$ cat src/rtl/conf_link_ctrl_if.sv
// Host-side bus between conf_link_ctrl, the RS232 UART and the 88-bit configuration register bank.
interface conf_link_ctrl_if;
  logic [7:0] rx_dw;
  logic       rx_valid;
  logic [7:0] txdw_regs;
  logic       tx_busy;
  logic [7:0] tx_dw;
  logic       tx_start;
  logic       shift_rxregs;
  logic       load_confregs;
  logic       load_txregs;
  logic       shift_txregs;
  logic       frame_err;

  // UART + register bank side
  modport master (
    output rx_dw, rx_valid, txdw_regs, tx_busy,
    input  tx_dw, tx_start, shift_rxregs, load_confregs, load_txregs, shift_txregs, frame_err
  );

  // Sequencer side
  modport slave (
    input  rx_dw, rx_valid, txdw_regs, tx_busy,
    output tx_dw, tx_start, shift_rxregs, load_confregs, load_txregs, shift_txregs, frame_err
  );
endinterface

$ cat src/rtl/conf_link_ctrl.sv
// Command sequencer between the RS232 UART and the configuration register bank.
// Optional write acknowledge is built in when CONF_LINK_ACK_EN is defined.
module conf_link_ctrl #(
  parameter int unsigned NBYTES         = 11,
  parameter int unsigned TIMEOUT_CYCLES = 50_000_000,
  parameter logic [7:0]  CMD_WR         = 8'h57,
  parameter logic [7:0]  CMD_RD         = 8'h52,
  parameter logic [7:0]  ACK_BYTE       = 8'h06
) (
  input logic            clk,
  input logic            rst_n,
  conf_link_ctrl_if.slave link
);

  localparam int unsigned CNT_W = 4;
  localparam int unsigned TMR_W = (TIMEOUT_CYCLES > 2) ? $clog2(TIMEOUT_CYCLES) : 1;
  localparam logic [CNT_W-1:0] CNT_LAST = CNT_W'(NBYTES - 1);
  localparam logic [CNT_W-1:0] CNT_MAX  = CNT_W'(NBYTES);
  // Fires one cycle early so frame_err appears exactly TIMEOUT_CYCLES after the last byte
  localparam logic [TMR_W-1:0] TMR_FIRE = TMR_W'(TIMEOUT_CYCLES - 2);

  typedef enum logic [2:0] {
    IDLE      = 3'd0,
    RX_DATA   = 3'd1,
    LOAD_CONF = 3'd2,
`ifdef CONF_LINK_ACK_EN
    ACK       = 3'd3,
`endif
    TX_LOAD   = 3'd4,
    TX_SEND   = 3'd5,
    TX_WAIT   = 3'd6
  } state_e;

  state_e           state_q, state_d;
  logic [CNT_W-1:0] cnt_q, cnt_d;
  logic [TMR_W-1:0] tmr_q, tmr_d;
  logic             busy_seen_q, busy_seen_d;
  logic [7:0]       tx_dw_q, tx_dw_d;
  logic             tx_start_q, tx_start_d;
  logic             shift_rx_q, shift_rx_d;
  logic             load_conf_q, load_conf_d;
  logic             load_tx_q, load_tx_d;
  logic             shift_tx_q, shift_tx_d;
  logic             frame_err_q, frame_err_d;

  // Next-state and registered-output logic
  always_comb begin
    state_d     = state_q;
    cnt_d       = cnt_q;
    tmr_d       = '0;
    busy_seen_d = busy_seen_q;
    tx_dw_d     = tx_dw_q;
    tx_start_d  = 1'b0;
    shift_rx_d  = 1'b0;
    load_conf_d = 1'b0;
    load_tx_d   = 1'b0;
    shift_tx_d  = 1'b0;
    frame_err_d = frame_err_q;

    unique case (state_q)
      IDLE: begin
        if (link.rx_valid) begin
          if (link.rx_dw == CMD_WR) begin
            state_d     = RX_DATA;
            cnt_d       = '0;
            frame_err_d = 1'b0;
          end else if (link.rx_dw == CMD_RD) begin
            state_d     = TX_LOAD;
            frame_err_d = 1'b0;
          end
        end
      end

      RX_DATA: begin
        if (link.rx_valid) begin
          shift_rx_d = 1'b1;
          cnt_d      = cnt_q + CNT_W'(1);
          if (cnt_q == CNT_LAST) begin
            state_d = LOAD_CONF;
          end
        end else if (tmr_q == TMR_FIRE) begin
          frame_err_d = 1'b1;
          state_d     = IDLE;
        end else begin
          tmr_d = tmr_q + TMR_W'(1);
        end
      end

      LOAD_CONF: begin
        load_conf_d = 1'b1;
`ifdef CONF_LINK_ACK_EN
        state_d     = ACK;
`else
        state_d     = IDLE;
`endif
      end

`ifdef CONF_LINK_ACK_EN
      ACK: begin
        if (!link.tx_busy) begin
          tx_dw_d    = ACK_BYTE;
          tx_start_d = 1'b1;
          state_d    = IDLE;
        end
      end
`endif

      TX_LOAD: begin
        load_tx_d = 1'b1;
        cnt_d     = '0;
        state_d   = TX_SEND;
      end

      // Hold off while a bank strobe is in flight so txdw_regs is current when latched
      TX_SEND: begin
        if (!link.tx_busy && !load_tx_q && !shift_tx_q) begin
          tx_dw_d     = link.txdw_regs;
          tx_start_d  = 1'b1;
          busy_seen_d = 1'b0;
          state_d     = TX_WAIT;
        end
      end

      TX_WAIT: begin
        if (link.tx_busy) begin
          busy_seen_d = 1'b1;
        end else if (busy_seen_q) begin
          busy_seen_d = 1'b0;
          shift_tx_d  = 1'b1;
          cnt_d       = cnt_q + CNT_W'(1);
          state_d     = (cnt_q == CNT_LAST) ? IDLE : TX_SEND;
        end
      end

      default: begin
        state_d = IDLE;
      end
    endcase
  end

  always_ff @(posedge clk) begin
    if (!rst_n) begin
      state_q     <= IDLE;
      cnt_q       <= '0;
      tmr_q       <= '0;
      busy_seen_q <= 1'b0;
      tx_dw_q     <= '0;
      tx_start_q  <= 1'b0;
      shift_rx_q  <= 1'b0;
      load_conf_q <= 1'b0;
      load_tx_q   <= 1'b0;
      shift_tx_q  <= 1'b0;
      frame_err_q <= 1'b0;
    end else begin
      state_q     <= state_d;
      cnt_q       <= cnt_d;
      tmr_q       <= tmr_d;
      busy_seen_q <= busy_seen_d;
      tx_dw_q     <= tx_dw_d;
      tx_start_q  <= tx_start_d;
      shift_rx_q  <= shift_rx_d;
      load_conf_q <= load_conf_d;
      load_tx_q   <= load_tx_d;
      shift_tx_q  <= shift_tx_d;
      frame_err_q <= frame_err_d;
    end
  end

  assign link.tx_dw         = tx_dw_q;
  assign link.tx_start      = tx_start_q;
  assign link.shift_rxregs  = shift_rx_q;
  assign link.load_confregs = load_conf_q;
  assign link.load_txregs   = load_tx_q;
  assign link.shift_txregs  = shift_tx_q;
  assign link.frame_err     = frame_err_q;

  // Bank strobes never overlap and the byte counter stays in range
  a_strobe_onehot : assert property (@(posedge clk) disable iff (!rst_n)
    $onehot0({shift_rx_q, load_conf_q, load_tx_q, shift_tx_q}));
  a_cnt_range : assert property (@(posedge clk) disable iff (!rst_n)
    cnt_q <= CNT_MAX);

endmodule
$ cat src/flat_wrapper.sv
// flat-port wrapper written by rule: the top's interface ports become plain ports
module conf_link_ctrl_flat 
#(
  parameter int unsigned NBYTES         = 11,
  parameter int unsigned TIMEOUT_CYCLES = 50_000_000,
  parameter logic [7:0]  CMD_WR         = 8'h57,
  parameter logic [7:0]  CMD_RD         = 8'h52,
  parameter logic [7:0]  ACK_BYTE       = 8'h06
)
  (clk, rst_n, link_rx_dw, link_rx_valid, link_txdw_regs, link_tx_busy, link_tx_dw, link_tx_start, link_shift_rxregs, link_load_confregs, link_load_txregs, link_shift_txregs, link_frame_err);
  conf_link_ctrl_if link_i ();
  input logic clk;
  input logic rst_n;
  input wire logic [$bits(link_i.rx_dw)-1:0] link_rx_dw;
  input wire logic [$bits(link_i.rx_valid)-1:0] link_rx_valid;
  input wire logic [$bits(link_i.txdw_regs)-1:0] link_txdw_regs;
  input wire logic [$bits(link_i.tx_busy)-1:0] link_tx_busy;
  output wire logic [$bits(link_i.tx_dw)-1:0] link_tx_dw;
  output wire logic [$bits(link_i.tx_start)-1:0] link_tx_start;
  output wire logic [$bits(link_i.shift_rxregs)-1:0] link_shift_rxregs;
  output wire logic [$bits(link_i.load_confregs)-1:0] link_load_confregs;
  output wire logic [$bits(link_i.load_txregs)-1:0] link_load_txregs;
  output wire logic [$bits(link_i.shift_txregs)-1:0] link_shift_txregs;
  output wire logic [$bits(link_i.frame_err)-1:0] link_frame_err;
  assign link_i.rx_dw = link_rx_dw;
  assign link_i.rx_valid = link_rx_valid;
  assign link_i.txdw_regs = link_txdw_regs;
  assign link_i.tx_busy = link_tx_busy;
  assign link_tx_dw = link_i.tx_dw;
  assign link_tx_start = link_i.tx_start;
  assign link_shift_rxregs = link_i.shift_rxregs;
  assign link_load_confregs = link_i.load_confregs;
  assign link_load_txregs = link_i.load_txregs;
  assign link_shift_txregs = link_i.shift_txregs;
  assign link_frame_err = link_i.frame_err;
  conf_link_ctrl #(.NBYTES(NBYTES), .TIMEOUT_CYCLES(TIMEOUT_CYCLES), .CMD_WR(CMD_WR), .CMD_RD(CMD_RD), .ACK_BYTE(ACK_BYTE)) u_core (.clk(clk), .rst_n(rst_n), .link(link_i));
endmodule
$ cat config.mk
export PLATFORM = ihp-sg13g2
export DESIGN_NAME = conf_link_ctrl_flat
export DESIGN_NICKNAME = d
export VERILOG_FILES = /design/src/rtl/conf_link_ctrl_if.sv /design/src/rtl/conf_link_ctrl.sv /design/src/flat_wrapper.sv
export SDC_FILE = /design/constraint.sdc
export NUM_CORES = 1
export LEC_CHECK = 0
export BUFFER_PORTS_ARGS = -buffer_cell sg13g2_buf_4
export CORE_UTILIZATION = 43
export CTS_CLUSTER_SIZE = 6
export DETAILED_ROUTE_END_ITERATION = 8
export GPL_TIMING_DRIVEN = 1
export MAX_ROUTING_LAYER = Metal4
export PLACE_DENSITY_LB_ADDON = 0.2
export SKIP_CTS_REPAIR_TIMING = 1
export SYNTH_ARGS = -nofsm -noshare
export SYNTH_HDL_FRONTEND = slang
export SYNTH_SLANG_ARGS = --single-unit
$ cat constraint.sdc
create_clock -name clk -period 3.4 [get_ports clk]
set_input_delay 0.51 -clock clk [delete_from_list [all_inputs] [get_ports clk]]
set_output_delay 0.51 -clock clk [all_outputs]
set_load 0.1 [all_outputs]
# After elaboration in Yosys (flattened, before gate mapping)
# Index checks and enable logic that the tools add are counted.
classes:
  add_sub_neg: 2
  order_cmp: 0
  multipliers: 0
  n_mux: 31
  n_reduce_logical: 18
  bitwise_logic: 3
  eq_ne: 20
  n_shift: 0
  div_mod_pow: 0
op_table:
  columns: ["cell", "count"]
  rows:
  - ["$mux 3", 10]
  - ["$add 26x1->26 const B", 1]
  - ["$eq 26x26->1 const B", 1]
  - ["$mux 4", 5]
  - ["$eq 8x7->1 const B", 2]
  - ["$pmux 4 s4", 1]
  - ["$pmux 3 s5", 1]
  - ["$mux 1", 12]
  - ["$eq 3x3->1 const B", 3]
  - ["$ne 2x1->1 const B", 4]
  - ["$ne 2x2->1 const B", 4]
  - ["$reduce_and 2->1", 4]
  - ["$reduce_and 7->1", 1]
  - ["$ne 3x2->1 const B", 2]
  - ["$reduce_and 6->1", 1]
  - ["$reduce_and 5->1", 1]
  - ["$add 4x1->4 const B", 1]
  - ["$eq 4x4->1 const B", 1]
  - ["$pmux 1 s2", 2]
  - ["$reduce_bool 2->1", 2]
  - ["$reduce_bool 4->1", 1]
  - ["$reduce_or 4->1", 1]
  - ["$eq 3x1->1 const B", 1]
  - ["$eq 3x2->1 const B", 1]
  - ["other kinds (6)", 11]
totals:
  out_inout_bits: 14
  mem_count: 0
  romBits: 0
  mem_bits_rw: 0
  ff_bits: 48
  input_bits: 20
  latchBits: 0

# Depth between registers and ports, before layout
# Gate-level depths: netlist of the first run.
depth:
  depth_word: 5
  mapped_depth: 7
  depth_no_buf: 5

# Worst setup path after synthesis of the first run
# Ideal clock, no wire load.
synth_timing:
  path_type: "input -> register"
  startpoint: "in link_rx_dw[7]"
  endpoint: "reg u_core.cnt_q[3]"
  arrival_ns: 1.170
  setup_time_ns: 0.124
  cell_stages: 5
  slack_ns: 2.106
  n_path_buf: 0
  required_time_ns: 3.276
  cell_sequence: "or2_1 nor4_1 a221oi_1 a221oi_1 nor2_1"
synth_between:
  elab_chain_cells: 3
synth_rtl:
  columns: ["item", "line", "text"]
  rows:
  - ["start: declaration", "flat_wrapper.sv:14", "input wire logic [$bits(link_i.rx_dw)-1:0] link_rx_dw;"]
  - ["$eq 8x7->1", "conf_link_ctrl.sv:63", "if (link.rx_dw == CMD_WR) begin"]
  - ["$ne 2x1->1 (no line)", null, null]
  - ["$reduce_and 6->1 (no line)", null, null]
  - ["end signal: assignment", "conf_link_ctrl.sv:156", "cnt_q <= cnt_d;"]
  - ["end: declaration", "conf_link_ctrl.sv:35", "logic [CNT_W-1:0] cnt_q, cnt_d;"]
# No other way between the ends.
# A chain may end at the register's enable or synchronous reset.

# Worst setup path after layout of the first run
layout_timing:
  startpoint: "reg u_core.tmr_q[3]"
  endpoint: "reg u_core.tmr_q[12]"
layout_between:
  elab_chain_cells: 2
  elab_cells_between_ends: 3
layout_rtl:
  columns: ["item", "line", "text"]
  rows:
  - ["start: declaration", "conf_link_ctrl.sv:36", "logic [TMR_W-1:0] tmr_q, tmr_d;"]
  - ["start signal: assignment", "conf_link_ctrl.sv:157", "tmr_q <= tmr_d;"]
  - ["branches (longest 2 deep; another with $add 26x1->26)", null, null]
# Several ways; the timed one is not identified.

==> results.yml, run 1 <==
routing:
  routed_wl_mm: 6.88
  vias: 1927
  final_antenna_net_count: 0
  first_pass_iters: 4
  via_per_inst: 5.40
  drt_iter0_markers: 115
  drc_errors: 0
  wl_per_cell_um: 19.3
worst_setup_path:
  path_cells: "nand3_1 > nor4_2 > nand2_1 > nand4_1 > buf_1 > buf_1 > nor2_1"
  timing.critical_path.from: "u_core.tmr_q[3]"
  critPathMaxStageDelay_ns: 0.39
  cp_top_family: "simple AND/OR/NAND/NOR gates"
  worst-path-stages: 7
  start_kind: "flop"
  worst-path-buf-inv: 2
  cp_common_cell: "buf_1"
  reg2reg_to: "u_core.tmr_q[12]"
  required_ns: 3.51
  worst_setup_path_end_kind: "flop"
  cp_slowest_cell: "nor4_2"
  worstPathArrival_ns: 1.78
  timing.rr.start: "u_core.tmr_q[3]"
  cp_max_fo: 8
  rr_worst_depth: 7
  critPathKind: "flop to flop"
  reg2reg_slack_ns: 1.73
placement:
  portBuffers: 33
  place_hpwl_mm: 5.45
  post_dp_cell_area_um2: 5300
  pre_cts_ws_ns: 1.73
  finalWeightedCongestion: 0.631
global_routing:
  grt_max_degree: 9
  grt_pass1_vias: 1935
  overflow: 0
  track_usage_pct: 7.28
  antenna_found_initial: 0
  grt_pass1_wl_mm: 11.4
logic_synthesis:
  ys_types: 30
  synth-main-ff-cell: "dfrbpq_1"
  yosys-top-cells-area: "dfrbpq_1, xor2_1, nor2_1"
  synth_comb_area_leader: "simple AND/OR/NAND/NOR gates"
  ys_seq_area_share_pct: 52.5
  synthTopCellsByCount: "dfrbpq_1, nor2_1, nand2_1"
  mappedNetlistArea_um2: 4480
  yosysTopAreaCell: "dfrbpq_1"
  synth.avg_cell_area_um2: 16.9
  synth_simple_gate_area_share_pct: 28.2
  syn_inst: 265
  yosysMostFrequentCell: "dfrbpq_1"
  synth_top_area_share_pct: 52.5
  synth_seq_cells: 48
  synthMuxAreaShare_pct: 0.811
  synth_compound_area_share_pct: 7.74
  yosys.area_share.xor_xnor_pct: 8.43
  yosysWarnings: 1
run:
  maxCapViolations: 0
sta:
  tightest_slew_ns: 0.377
  grt_setup_unrepaired: "false"
  max-slew-margin-rel_pct: 85.0
  clock_skew_ns: 0.00352
  fmax_mhz: 599
  fin_tns_setup_ns: 0
  timing.final.ws_setup_ns: 1.73
  layout_min_cycle_time_ns: 1.67
  drv_slew: 0
  hold_viol: 0
  fin_crit_sh_pct: 49.1
  setup_viol: 0
  drv_fanout: 0
  finalHoldWorstSlack_ns: 0.311
worst_hold_path:
  holdPathEnd: "u_core.link.tx_dw[0]"
  min_path_type: "flop to flop"
  min_path_cells: 2
  min_from: "u_core.link.tx_dw[0]"
cells_and_area:
  area_delta_synth_final_pct: 21.4
  final_cell_area_um2: 5430
  antennaDiodeCount: 0
  drive_gt1_share_pct: 12.9
  fillers: 581
  nNetsFinal: 379
  fin_util_pct: 54.3
floorplanning:
  core_um2: 10000
  die_area_um2: 18800
  rows: 26
  die_x_um: 137
  io_pins: 34
  die_h_um: 137
  initial_utilization_pct: 44.8
  tap_cells: 0
power_and_ir_drop:
  peakVddDrop_v: 0.00204
  combPwrFrac_pct: 2.9
  p_leak_nw: 304
  netSwitchingPower_uw: 131
  p_int_uw: 873
  cellPowerDensity_nw_per_um2: 185
  clock_power_share_pct: 21.2
  p_seq_share_pct: 75.9
  swShare_pct: 13.0
cts:
  cts.sink_count: 48
  numCtsBuffers: 9
  path_clk_slew_ns: 0.05
  clk_latency_ns: 0.23
  root_buffer: "buf_4"
  cts_tree: "built"
  htree_levels: 3
  clockBufferDepth: 2
run_status:
  status: "completed"
## cell type report
class                           instances  area (µm²)  share of cell area (%)
Sequential cell                        48        2350                    43.3
Multi-Input combinational cell        204        2020                    37.2
Inverter                                4        21.8                   0.401
Tie cell                               48         348                    6.41
Timing Repair Buffer                   44         559                    10.3
Clock buffer                            9         131                    2.40
## layout by cell type, fill, tap and decap left out, types with 6 or more instances in the layout
cell	n
dfrbpq_1	48
tiehi	48
buf_4	42
nor2_1	35
nand2_1	27
xor2_1	18
a21oi_1	18
o21ai_1	17
nand3_1	15
buf_1	11
nand2b_1	10
xnor2_1	8
nand4_1	7
nor3_1	7
and2_1	7
nor2b_1	6
and3_1	6
## per-stage QoR
step,total power [mW],cells
2_1_floorplan,0.786,312
3_5_place_dp,0.800,348
3_3_place_gp,0.800,348
6_report,1.00,357
5_1_grt,1.04,357
4_1_cts,1.01,357
## state kept, by name (all words and copies together), names as in the netlist
register and cells:
u_core.link.tx_start 1, u_core.link.shift_rxregs 1, u_core.link.load_confregs 1, u_core.link.shift_txregs 1, u_core.link.load_txregs 1, u_core.link.tx_dw 8
u_core.cnt_q 4, u_core.state_q 3, u_core.tmr_q 26, u_core.link.frame_err 1, u_core.busy_seen_q 1
## metal layers
metal   up-vias  track usage (%)  part of all wire (%)  wire, µm
Metal5        -                -                     0         0
Metal4        0           0.0735                   2.7       186
Metal3       37             7.53                    41      2790
Metal2      805             14.2                    57      3900
Metal1     1085                -                     -         -
## how the worst max path moves through the flow
stage | to | slack [ns]
detailed placement | u_core.tmr_q[12] | 1.73
global placement | u_core.tmr_q[17] | 1.83
CTS | u_core.tmr_q[12] | 1.71
finish | u_core.tmr_q[12] | 1.73
global route | u_core.tmr_q[12] | 1.54
floorplan | u_core.cnt_q[3] | 2.11
## worst min-delay path, cell delays in order (launching register included)
cell      delay, ns
dfrbpq_1       0.18
o21ai_1        0.04
a21oi_1        0.05
## kinds of logic after synthesis
| family | count (synthesis) |
|---|---|
| xor gates and xnor gates | 26 |
| AOI/OAI and AO/OA | 37 |
| muxes | 2 |
| and+or+nand+nor | 139 |
| other | 1 |
| buffers and inverters | 12 |
| DFF | 48 |
## power groups by stage
stage               clock network (mW)  registers [mW]  logic [mW]
finish                           0.213           0.762      0.0293
global route                     0.245           0.760      0.0325
CTS                              0.224           0.761      0.0286
detailed placement                   0           0.772      0.0286
global placement                     0           0.772      0.0284
floorplan                            0           0.772      0.0136
(Power assumes the default switching activity.)
==> inputs of run 2 (changes only) <==
==> constraint.sdc (replaced) <==
create_clock -name clk -period 1.5 [get_ports clk]
set_input_delay 0.225 -clock clk [delete_from_list [all_inputs] [get_ports clk]]
set_output_delay 0.225 -clock clk [all_outputs]
set_load 0.1 [all_outputs]
==> results.yml, run 2 (synthesized netlist as in run 1, its figures left out) <==
run_status:
  status: "completed"
floorplanning:
  rows: 26
  io_pins: 34
  core_um2: 10000
  die_area_um2: 18800
  die_x_um: 137
  die_h_um: 137
  initial_utilization_pct: 44.8
  tap_cells: 0
worst_setup_path:
  reg2reg_slack_ns: 0.13
  cp_max_fo: 8
  worstPathArrival_ns: 1.49
  required_ns: 1.62
  critPathKind: "flop to flop"
  worst_setup_path_end_kind: "flop"
  timing.rr.start: "u_core.tmr_q[0]"
  timing.critical_path.from: "u_core.tmr_q[0]"
  start_kind: "flop"
sta:
  setup_viol: 0
  tightest_slew_ns: 0.406
  drv_fanout: 0
  fmax_mhz: 728
  drv_slew: 0
  max-slew-margin-rel_pct: 83.8
  timing.final.ws_setup_ns: 0.127
  fin_crit_sh_pct: 91.5
  grt_setup_unrepaired: "false"
  hold_viol: 0
  fin_tns_setup_ns: 0
  clock_skew_ns: 0.00642
  layout_min_cycle_time_ns: 1.37
cts:
  clockBufferDepth: 2
  cts.sink_count: 48
  numCtsBuffers: 9
  htree_levels: 3
  clk_latency_ns: 0.24
  root_buffer: "buf_4"
  path_clk_slew_ns: 0.04
  cts_tree: "built"
routing:
  final_antenna_net_count: 0
  wl_per_cell_um: 19.6
  vias: 1974
  routed_wl_mm: 7.15
  first_pass_iters: 4
  drt_iter0_markers: 132
  via_per_inst: 5.41
  drc_errors: 0
global_routing:
  antenna_found_initial: 0
  grt_pass1_wl_mm: 11.8
  overflow: 0
  grt_pass1_vias: 2041
  grt_max_degree: 9
  track_usage_pct: 7.57
cells_and_area:
  antennaDiodeCount: 0
  nNetsFinal: 387
  final_cell_area_um2: 5490
  multi_input_area_um2: 2020
  regArea_um2: 2350
  fin_util_pct: 54.9
  fillers: 591
  largest_register_ff_count: 26
  largest-register: "u_core.tmr_q"
  most-common-layout-cells: "dfrbpq_1, tiehi, buf_4"
  drive_gt1_share_pct: 12.6
  area_delta_synth_final_pct: 22.7
placement:
  portBuffers: 33
  pre_cts_ws_ns: 0.129
  place_hpwl_mm: 5.55
  finalWeightedCongestion: 0.623
  post_dp_cell_area_um2: 5360
power_and_ir_drop:
  power.total_mw: 2.28
  cellPowerDensity_nw_per_um2: 416
  peakVddDrop_v: 0.00282
  p_leak_nw: 298
worst_hold_path:
  min_path_type: "primary input to flop"
  min_from: "link_txdw_regs[0]"
run:
  maxCapViolations: 0
run 2: cell types whose count changed in the layout (fill, tap and decap cells not counted), sizes merged:
cell | previous run | this run
buf | 53 | 61
run 2: cell type report:
cell class                 instances  area share [%]
multi-input combinational        204            36.8
tie                               48            6.35
clock buffer                       9            2.38
inverter                           4           0.397
timing repair buffer              52            11.2
sequential                        48            42.8
run 2: path summary, 6_finish.rpt:
path,endpoint,cells past startpoint
min reg2reg,u_core.link.tx_dw[5],2
min,u_core.link.tx_dw[0],3
max,u_core.tmr_q[17],6
max reg2reg,u_core.tmr_q[17],6
run 2: routing by layer:
layer	GRT usage (%)	wire length [µm]
Metal5	-	0
Metal4	0	119
Metal3	8.12	3060
Metal2	14.4	3980
run 2: critical path: stages, from the launching register on:
cell and delay [ns]:
dfrbpq_1 0.24, or4_1 0.23, nor4_1 0.21, nand2_1 0.12, nand4_1 0.17, buf_1 0.20
nor2_1 0.07
run 2: per-stage QoR:
| stage | instances | hold slack (ns) |
|---|---|---|
| 6_report | 365 | 0.159 |
| 5_1_grt | 365 | 0.134 |
| 4_1_cts | 365 | 0.148 |
| 3_5_place_dp | 356 | 0.300 |
| 3_3_place_gp | 356 | 0.298 |
| 2_1_floorplan | 312 | 0.290 |
run 2: report_power, final:
group / switching (mW) / internal, mW
combinational: 0.0364 / 0.0321
sequential: 0.000251 / 1.73
clock: 0.270 / 0.220
total: 0.306 / 1.98
==> inputs of run 3 (changes only) <==
--- a/config.mk
+++ b/config.mk
@@ -6,7 +6,7 @@
 export NUM_CORES = 1
 export LEC_CHECK = 0
 export BUFFER_PORTS_ARGS = -buffer_cell sg13g2_buf_4
-export CORE_UTILIZATION = 43
+export CORE_UTILIZATION = 50
 export CTS_CLUSTER_SIZE = 6
 export DETAILED_ROUTE_END_ITERATION = 8
 export GPL_TIMING_DRIVEN = 1
==> results.yml, run 3 (synthesized netlist as in run 1, its figures left out) <==
placement:
  post_dp_cell_area_um2: 5340
  portBuffers: 33
  finalWeightedCongestion: 0.572
  place_hpwl_mm: 5.53
worst_setup_path:
  worst_setup_path_end_kind: "flop"
  reg2reg_slack_ns: 0.16
  required_ns: 1.61
  reg2reg_to: "u_core.tmr_q[14]"
  timing.rr.start: "u_core.tmr_q[0]"
  critPathKind: "flop to flop"
  start_kind: "flop"
  worstPathArrival_ns: 1.45
  cp_max_fo: 7
  rr_worst_depth: 6
sta:
  max-slew-margin-rel_pct: 86.4
  fin_tns_setup_ns: 0
  layout_min_cycle_time_ns: 1.34
  clock_skew_ns: 0.00521
  fmax_mhz: 746
  tightest_slew_ns: 0.342
  hold_viol: 0
  grt_setup_unrepaired: "false"
  drv_slew: 0
  drv_fanout: 0
  setup_viol: 0
  fin_crit_sh_pct: 89.4
power_and_ir_drop:
  peakVddDrop_v: 0.00361
  p_leak_nw: 215
  cellPowerDensity_nw_per_um2: 416
global_routing:
  overflow: 0
  track_usage_pct: 8.37
  antenna_found_initial: 0
  grt_pass1_vias: 1982
  grt_max_degree: 9
  grt_pass1_wl_mm: 11.5
cells_and_area:
  largest_register_ff_count: 26
  fillers: 444
  regArea_um2: 2350
  area_delta_synth_final_pct: 22.2
  drive_gt1_share_pct: 13.0
  nNetsFinal: 384
  largest-register: "u_core.tmr_q"
  antennaDiodeCount: 0
  multi_input_area_um2: 2020
  most-common-layout-cells: "dfrbpq_1, tiehi, buf_4"
  final_cell_area_um2: 5470
worst_hold_path:
  min_from: "rst_n"
  holdPathEnd: "u_core.link.frame_err"
  min_path_cells: 2
  min_path_type: "primary input to flop"
routing:
  vias: 1954
  final_antenna_net_count: 0
  routed_wl_mm: 7.10
  via_per_inst: 5.40
  drc_errors: 0
  first_pass_iters: 5
  wl_per_cell_um: 19.6
  drt_iter0_markers: 99
cts:
  numCtsBuffers: 9
  htree_levels: 3
  path_clk_slew_ns: 0.05
  clk_latency_ns: 0.23
  root_buffer: "buf_4"
  cts_tree: "built"
  cts.sink_count: 48
  clockBufferDepth: 2
floorplanning:
  initial_utilization_pct: 52.4
  io_pins: 34
  die_area_um2: 16800
  core_um2: 8530
  die_x_um: 130
  die_h_um: 130
  tap_cells: 0
  rows: 24
run_status:
  status: "completed"
run:
  maxCapViolations: 0
## run 3: cell types whose count changed in the layout (fill, tap and decap cells not counted), sizes merged
cell | before | now
buf | 61 | 58
## run 3: power breakdown
part | total [mW] | switching [mW] | internal (mW)
logic | 0.0677 | 0.0359 | 0.0318
registers | 1.73 | 0.000195 | 1.73
clock network | 0.482 | 0.262 | 0.220
## run 3: metrics by stage
| stage | setup WS [ns] | cells | hold slack (ns) | power (mW) | utilization, % |
|---|---|---|---|---|---|
| finish | 0.159 | 362 | 0.155 | 2.28 | 64.1 |
| global route | 0.0306 | 362 | 0.131 | 2.35 | 64.1 |
| CTS | 0.174 | 362 | 0.148 | 2.30 | 64.1 |
| detailed placement | 0.199 | 353 | 0.302 | 1.81 | 62.6 |
| global placement | 0.214 | 353 | 0.300 | 1.81 | 62.6 |
| floorplan | 0.275 | 312 | 0.290 | 1.78 | - |
## run 3: area by class of cell
| cell class | count | share of cell area, % |
|---|---|---|
| multi-input combinational | 204 | 36.9 |
| sequential | 48 | 43.0 |
| timing repair buffer | 49 | 10.9 |
| clock buffer | 9 | 2.39 |
| tie | 48 | 6.37 |
| inverter | 4 | 0.398 |
## run 3: worst max path at each step
stage	start	endpoint	slack [ns]
final	u_core.tmr_q[0]	u_core.tmr_q[14]	0.16
after global routing	u_core.tmr_q[0]	u_core.tmr_q[14]	0.03
after CTS	u_core.tmr_q[0]	u_core.tmr_q[14]	0.17
after detailed placement	u_core.tmr_q[0]	u_core.tmr_q[17]	0.20
after global placement	u_core.tmr_q[0]	u_core.tmr_q[2]	0.21
after floorplan	u_core.tmr_q[3]	u_core.state_q[2]	0.28
## run 3: routing by layer
| metal | up-vias | share of wire, % | global-route usage, % | routed length [µm] |
|---|---|---|---|---|
| Metal2 | 842 | 60 | 16.7 | 4250 |
| Metal5 | - | 0 | - | 0 |
| Metal4 | 0 | 0.93 | 0 | 66 |
| Metal3 | 18 | 39 | 8.38 | 2790 |
| Metal1 | 1094 | - | - | - |
## run 3: worst max-delay path: stages, from the launching register on
cell and delay, ns:
dfrbpq_1 0.26, nand4_1 0.23, nor4_2 0.26, buf_1 0.19, nand3_1 0.12, xor2_1 0.11
nor2_1 0.05
